`src/rtl/au_seq_pkg.sv`:
```
// Shared constants for the AU operand sequencer: one-hot state indices,
// LED phase codes, default timing values and a counter-width helper.
package au_seq_pkg;

  localparam int NUM_STATES = 7;

  localparam int S_WAIT_A = 0;
  localparam int S_LOAD_A = 1;
  localparam int S_WAIT_B = 2;
  localparam int S_LOAD_B = 3;
  localparam int S_SETTLE = 4;
  localparam int S_LOAD_O = 5;
  localparam int S_SHOW   = 6;

  localparam logic [NUM_STATES-1:0] ONEHOT_WAIT_A = 7'b000_0001;

  typedef enum logic [2:0] {
    PH_WAIT_A = 3'd0,
    PH_LOAD_A = 3'd1,
    PH_WAIT_B = 3'd2,
    PH_LOAD_B = 3'd3,
    PH_SETTLE = 3'd4,
    PH_LOAD_O = 3'd5,
    PH_SHOW   = 3'd6
  } phase_e;

  localparam int DEFAULT_SETTLE_CYCLES   = 2;
  localparam int DEFAULT_DEBOUNCE_CYCLES = 16;

  // Bits needed to hold values 0..max_count, never less than one.
  function automatic int cnt_width(input int max_count);
    return (max_count < 1) ? 1 : $clog2(max_count + 1);
  endfunction

endpackage

```
`src/rtl/enter_conditioner.sv`:
```
// Turns the raw enter button into a one-cycle enter_pulse: 2-flop synchronizer,
// optional debounce (macro AU_SEQ_DEBOUNCE_EN) and rising-edge detect.
module enter_conditioner
  import au_seq_pkg::*;
#(
  parameter int DEBOUNCE_CYCLES = DEFAULT_DEBOUNCE_CYCLES
) (
  input  logic clk,
  input  logic rst,
  input  logic enter_raw,
  output logic enter_pulse
);

  logic       sync1_q, sync1_d;
  logic       sync2_q, sync2_d;
  logic       prev_q, prev_d;
  logic [1:0] armed_q, armed_d;
  logic       level;

`ifdef AU_SEQ_DEBOUNCE_EN
  localparam int DW = cnt_width(DEBOUNCE_CYCLES - 1);
  localparam logic [DW-1:0] DB_LAST = DW'(DEBOUNCE_CYCLES - 1);

  logic          deb_q, deb_d;
  logic [DW-1:0] db_cnt_q, db_cnt_d;

  // Resetting high keeps a button held through reset from looking like a press.
  always_comb begin
    deb_d    = deb_q;
    db_cnt_d = '0;
    if (sync2_q != deb_q) begin
      if (db_cnt_q == DB_LAST) begin
        deb_d = sync2_q;
      end else begin
        db_cnt_d = db_cnt_q + 1'b1;
      end
    end
  end

  always_ff @(posedge clk or posedge rst) begin
    if (rst) begin
      deb_q    <= 1'b1;
      db_cnt_q <= '0;
    end else begin
      deb_q    <= deb_d;
      db_cnt_q <= db_cnt_d;
    end
  end

  assign level = deb_q;
`else
  assign level = sync2_q;
`endif

  // The reset zeros in the synchronizer are not real samples, so the edge
  // detector only starts tracking once they have been flushed out.
  always_comb begin
    sync1_d     = enter_raw;
    sync2_d     = sync1_q;
    armed_d     = {armed_q[0], 1'b1};
    prev_d      = armed_q[1] ? level : 1'b1;
    enter_pulse = level & ~prev_q;
  end

  always_ff @(posedge clk or posedge rst) begin
    if (rst) begin
      sync1_q <= 1'b0;
      sync2_q <= 1'b0;
      prev_q  <= 1'b1;
      armed_q <= 2'b00;
    end else begin
      sync1_q <= sync1_d;
      sync2_q <= sync2_d;
      prev_q  <= prev_d;
      armed_q <= armed_d;
    end
  end

endmodule

```
`src/rtl/au_operand_sequencer.sv`:
```
// Sequences load strobes for the AU's A, B and result registers from one enter
// button; debounce is included when AU_SEQ_DEBOUNCE_EN is defined.
module au_operand_sequencer
  import au_seq_pkg::*;
#(
  parameter int SETTLE_CYCLES   = DEFAULT_SETTLE_CYCLES,
  parameter int DEBOUNCE_CYCLES = DEFAULT_DEBOUNCE_CYCLES
) (
  input  logic       CLK,
  input  logic       CLR,
  input  logic       enter,
  input  logic       opSelect,
  output logic       loadA,
  output logic       loadB,
  output logic       loadO,
  output logic       addSub,
  output logic       busy,
  output logic [2:0] phase
);

  localparam int SW = cnt_width(SETTLE_CYCLES - 1);
  localparam logic [SW-1:0] SETTLE_LOAD = SW'(SETTLE_CYCLES - 1);

  logic                  enter_pulse;
  logic [NUM_STATES-1:0] state_q, state_d;
  logic [SW-1:0]         settle_q, settle_d;
  logic                  add_sub_q, add_sub_d;

  enter_conditioner #(
    .DEBOUNCE_CYCLES(DEBOUNCE_CYCLES)
  ) u_enter_conditioner (
    .clk        (CLK),
    .rst        (CLR),
    .enter_raw  (enter),
    .enter_pulse(enter_pulse)
  );

  always_ff @(posedge CLK or posedge CLR) begin
    if (CLR) begin
      state_q   <= ONEHOT_WAIT_A;
      settle_q  <= '0;
      add_sub_q <= 1'b0;
    end else begin
      state_q   <= state_d;
      settle_q  <= settle_d;
      add_sub_q <= add_sub_d;
    end
  end

  // Presses arriving outside the WAIT_A/WAIT_B/SHOW states are dropped.
  always_comb begin
    state_d   = '0;
    settle_d  = settle_q;
    add_sub_d = add_sub_q;
    if (state_q[S_WAIT_A]) begin
      if (enter_pulse) state_d[S_LOAD_A] = 1'b1;
      else             state_d[S_WAIT_A] = 1'b1;
    end else if (state_q[S_LOAD_A]) begin
      state_d[S_WAIT_B] = 1'b1;
    end else if (state_q[S_WAIT_B]) begin
      if (enter_pulse) begin
        state_d[S_LOAD_B] = 1'b1;
        add_sub_d         = opSelect;
      end else begin
        state_d[S_WAIT_B] = 1'b1;
      end
    end else if (state_q[S_LOAD_B]) begin
      state_d[S_SETTLE] = 1'b1;
      settle_d          = SETTLE_LOAD;
    end else if (state_q[S_SETTLE]) begin
      if (settle_q == '0) begin
        state_d[S_LOAD_O] = 1'b1;
      end else begin
        state_d[S_SETTLE] = 1'b1;
        settle_d          = settle_q - 1'b1;
      end
    end else if (state_q[S_LOAD_O]) begin
      state_d[S_SHOW] = 1'b1;
    end else if (state_q[S_SHOW]) begin
      if (enter_pulse) state_d[S_LOAD_A] = 1'b1;
      else             state_d[S_SHOW]   = 1'b1;
    end else begin
      state_d[S_WAIT_A] = 1'b1;
    end
  end

  always_comb begin
    loadA  = state_q[S_LOAD_A];
    loadB  = state_q[S_LOAD_B];
    loadO  = state_q[S_LOAD_O];
    busy   = state_q[S_LOAD_A] | state_q[S_LOAD_B] | state_q[S_SETTLE] | state_q[S_LOAD_O];
    addSub = add_sub_q;
    phase  = PH_WAIT_A;
    if      (state_q[S_LOAD_A]) phase = PH_LOAD_A;
    else if (state_q[S_WAIT_B]) phase = PH_WAIT_B;
    else if (state_q[S_LOAD_B]) phase = PH_LOAD_B;
    else if (state_q[S_SETTLE]) phase = PH_SETTLE;
    else if (state_q[S_LOAD_O]) phase = PH_LOAD_O;
    else if (state_q[S_SHOW])   phase = PH_SHOW;
  end

endmodule
```
`config.mk`:
```
export PLATFORM = asap7
export DESIGN_NAME = au_operand_sequencer
export DESIGN_NICKNAME = d
export VERILOG_FILES = /design/src/rtl/au_seq_pkg.sv /design/src/rtl/enter_conditioner.sv /design/src/rtl/au_operand_sequencer.sv
export SDC_FILE = /design/constraint.sdc
export NUM_CORES = 1
export LEC_CHECK = 0
export BUFFER_PORTS_ARGS = -buffer_cell BUFx2_ASAP7_75t_R
export CAP_MARGIN = 20
export CORE_AREA = 1 1 5.3 5.5
export CORNER = WC
export CTS_CLUSTER_SIZE = 25
export DETAILED_ROUTE_END_ITERATION = 8
export DIE_AREA = 0 0 6.3 6.5
export PLACE_DENSITY = 0.75
export SYNTH_ARGS = -nofsm -noshare
export SYNTH_HDL_FRONTEND = slang
export SYNTH_SLANG_ARGS = --single-unit
```
`constraint.sdc`:
```
# times in ps, capacitances in fF
create_clock -name CLK -period 330 [get_ports CLK]
set_input_delay 33 -clock CLK [delete_from_list [all_inputs] [get_ports CLK]]
set_output_delay 33 -clock CLK [all_outputs]
set_load 1 [all_outputs]
```
# == After elaboration in Yosys (flattened, before gate mapping) ==
# Index checks and enable logic that the tools add are counted.
# op_classes
n_addsub,1
mux,33
bitwise_logic,8
n_reduce_logical,3
# ops
operator,n
$mux W3,7
$mux W2,9
$mux W1,15
$reduce_and A4 Y1,2
$mux W5,1
$mux W4,1
$not A1 Y1,4
$or A1 B1 Y1,3
$reduce_bool A2 Y1,1
$and A1 B1 Y1,1
$sub A1 B1 Y1 const B,1
# word_totals
reg_bits,14
in_bits,4
output_inout_bits,8
wordCells,52

# == Logic depth before layout (Yosys ltp) ==
# logic_depth
depth_word,10
ltp_mapped,4
depth_no_buf,3

# == By module ==
# From an unflattened synthesis, not the netlist that was laid out.
# hier_totals
cells_unflattened,60
hier_area_um2,9.229
# by_module_without_submodules
module,instances,cells_per_inst,area_each_um2,seq_area_each_um2
au_operand_sequencer,1,48,6.838,3.412
enter_conditioner,1,12,2.391,1.895

# == Least setup slack after synthesis ==
# Ideal clock, no wire load.
# synth_path
kind,reg-to-reg
startpoint,reg state_q[4]
endpoint,reg state_q[1]
setup_ps,32.5
t_arrival_ps,274.1
t_required_ps,297.5
slack_ps,23.5
path_stages_with_launch,5
n_path_buf,1
period_less_slack_ps,306.5
path_cell_list,DFFASRHQNx1 > AND3x2 > AND4x1 > OA211x2 > BUFx6f
# synth_via
elab_chain_cells,5
# synth_rtl
item,line_no,rtl
"start, declared",au_operand_sequencer.sv:25,"logic [NUM_STATES-1:0] state_q, state_d;"
"start signal, assigned",au_operand_sequencer.sv:44,state_q <= state_d;
$mux W2,au_operand_sequencer.sv:70,end else if (state_q[S_SETTLE]) begin
$mux W2,au_operand_sequencer.sv:67,end else if (state_q[S_LOAD_B]) begin
$mux W2,au_operand_sequencer.sv:60,end else if (state_q[S_WAIT_B]) begin
$mux W2,au_operand_sequencer.sv:58,end else if (state_q[S_LOAD_A]) begin
$mux W2,au_operand_sequencer.sv:55,if (state_q[S_WAIT_A]) begin
via state_d[1],au_operand_sequencer.sv:25,
# The timed path passes the listed nets, and every way through them passes these cells.
# A chain may end at the register's enable or synchronous reset.

# == Worst setup path after layout ==
# layout_path
startpoint,reg state_q[3]
endpoint,out phase[1]
# layout_via
elab_chain_cells,3
# layout_rtl
item,line_no,rtl
$mux W3,au_operand_sequencer.sv:96,else if (state_q[S_LOAD_B]) phase = PH_LOAD_B;
$mux W3,au_operand_sequencer.sv:95,else if (state_q[S_WAIT_B]) phase = PH_WAIT_B;
$mux W3,au_operand_sequencer.sv:94,if (state_q[S_LOAD_A]) phase = PH_LOAD_A;
"end, declared",au_operand_sequencer.sv:18,output logic [2:0] phase
# Every way passes these cells.

==> reports/metrics.csv <==
metric,value,unit
critPathLaunchType,flop,
cts_made_buffers,3,
final_cell_mix,"BUFx2, TIEHIx1, INVx1, DFFASRHQNx1, OA21x2",
yosysWarnings,1,
slowest_stage,DFFASRHQNx1,
wl_m4,13,µm
fp.dieW,6.30,µm
violations,setup timing,
crit_cells,5,
clk_latency,61,ps
cpMostUsedCell,BUFx3,
wl_m3,70,µm
wl_m2,53,µm
syn_area_per_cell,0.153,µm²
diodes,0,
p_leak,126,nW
io_pins,12,
hold_ws,10.8,ps
rsz0062_at_grt,yes,
grt_busiest_layer,M2,
reg2reg_depth,3,
drc,0,
fin_cells,126,
pre_cts_slack,35.4,ps
final_common_cell,BUFx2,
fp.dieH,6.50,µm
crit_start,state_q[3],
place.gp.congestion,0.480,
drt-pass1-iter-count,3,
wire_per_inst,1.13,µm
drt_iter0_drc,5,
seq_area_frac_synth,0.569,
wl,142,µm
outcome,"finished, violations left",
rrSetupSlack,32,ps
cts_buffer_depth,2,
drv_cap,0,
ys_ff_latch,14,
layout-drive-gt1-share,0.351,
grtUsagem3,0.0862,
synth.distinct_cells,19,
worst_slew_pin_slew,186,ps
cp.arrival,315,ps
grt_max_degree,15,
crit_end,phase[1],
r2r_end,state_q[6],
start_util,0.506,
vias,622,
report.final.slew_viol_count,0,
setup_viol,3,
drtAntennaViolNets,0,
design_area,12.2,µm²
fin_nets,100,
grt_pass1_vias,556,
post-route-period-util,1.05,
grt_use_total,0.0464,
clk_pin_slew,37,ps
synthesis.area,9.33,µm²
path_class,flop to output pin,
root_buffer,BUFx2,
cts_tree,done,
worst_slack,-17.5,ps
use_m4,0.0190,
cp_top_family,flip-flops,
htree_levels,1,
max_stage_delay,116,ps
crit_buf_inv,2,
synthCells,61,
max-slew-margin-rel,0.417,
coreArea,18.4,µm²
syn_to_final_growth,30.5,%
dp.cells,118,
p_per_area,5970,mW/mm²
hold_violations,0,
vdd_ir_drop_max,1860,µV
hold_class,primary input to asynchronous set/reset pin,
die_area,41.0,µm²
worstPathCellList,BUFx3 > NAND2x1 > AO21x1 > AND2x2 > BUFx3,
routed_via_density,4.94,
worstPathRequired,297,ps
rows,16,
cts_sinks,14,
cp_max_fo,4,
place_area,11.5,µm²
worstReg2RegStart,state_q[2],
grt_pass1_wl,235,µm
end_kind,output pin,
m2_usage,0.0972,
timing.final.crit_period,348,ps
port_buffers,11,
grt_overflow_total,0,
fin_skew,4.06,ps
max_freq,2880,MHz
dp_hpwl,112,µm
kinds of logic (layout without fill, tap and decap cells):
family,after synthesis,in the layout,synth area share
compound gates,13,13,0.141
buf+inv,17,36,0.105
flops,14,14,0.569
other cells,1,15,0.00469
simple gates,16,16,0.181
repair_timing:
action	4_1_cts	5_1_grt
gates resized for setup	4	0
hold buffers	2	0
endpoints found under the setup margin	3	3
hold endpoints to repair	1	0
setup buffers	3	0
where the power goes:
group / internal, mW / switching, mW / total, mW
registers: 0.0317 / 0.00217 / 0.0339
clock network: 0.00732 / 0.0117 / 0.0190
logic: 0.00916 / 0.0105 / 0.0197
final cells by class:
cell class	instances	area [µm²]
Fill cell	102	6.25
Sequential cell	14	5.31
Multi-Input combinational cell	29	3.00
Timing Repair Buffer	19	1.44
Tap cell	32	0.933
Tie cell	15	0.656
Inverter	14	0.612
Clock buffer	3	0.219
registers in the layout, summed over array words and instances, names as in the netlist:
signal	flops
state_q	7
u_enter_conditioner.armed_q	2
u_enter_conditioner.level	1
settle_q	1
u_enter_conditioner.sync1_q	1
addSub	1
u_enter_conditioner.prev_q	1
worst min path at each step:
stage / to / slack, ps
4_1_cts: u_enter_conditioner.armed_q[0] / 12
3_5_place_dp: u_enter_conditioner.sync1_q / 41
3_3_place_gp: u_enter_conditioner.sync1_q / 40
5_1_grt: state_q[5] / 14
6_report: state_q[5] / 11
2_1_floorplan: u_enter_conditioner.sync1_q / 14
synthesized netlist by cell type:
| library cell | instances | area [µm²] |
|---|---|---|
| AND2x2 | 1 | 0.0875 |
| OR2x2 | 1 | 0.0875 |
| OA211x2 | 1 | 0.117 |
| BUFx2 | 1 | 0.0729 |
| AO21x1 | 4 | 0.350 |
| AO32x1 | 1 | 0.117 |
| NAND2x1 | 4 | 0.350 |
| AND3x2 | 1 | 0.102 |
| TIEHIx1 | 1 | 0.0437 |
| AND3x1 | 3 | 0.262 |
| DFFASRHQNx1 | 14 | 5.31 |
| BUFx6f | 2 | 0.292 |
| NOR2x1 | 1 | 0.0875 |
| OA21x2 | 6 | 0.612 |
| AND4x1 | 3 | 0.306 |
| AND5x2 | 1 | 0.292 |
| INVx1 | 14 | 0.612 |
| OR5x1 | 1 | 0.117 |
| AOI21x1 | 1 | 0.117 |
metrics by stage:
| step | util | setup TNS, ps | power, mW |
|---|---|---|---|
| final | 0.661 | -39.9 | 0.0726 |
| after global routing | 0.661 | -71.3 | 0.0749 |
| after CTS | 0.661 | -42.7 | 0.0727 |
| after detailed placement | 0.626 | 0 | 0.0539 |
| after global placement | 0.626 | 0 | 0.0539 |
| after floorplan | - | 0 | 0.0510 |
metal layers:
metal  share of wire  up-vias
M1                 -      248
M2              0.37      337
M3              0.49       29
M4             0.092        8
M5             0.035        0
M6                 0        0
M7                 0        -
No activity file was read; power rests on OpenSTA's default activity.
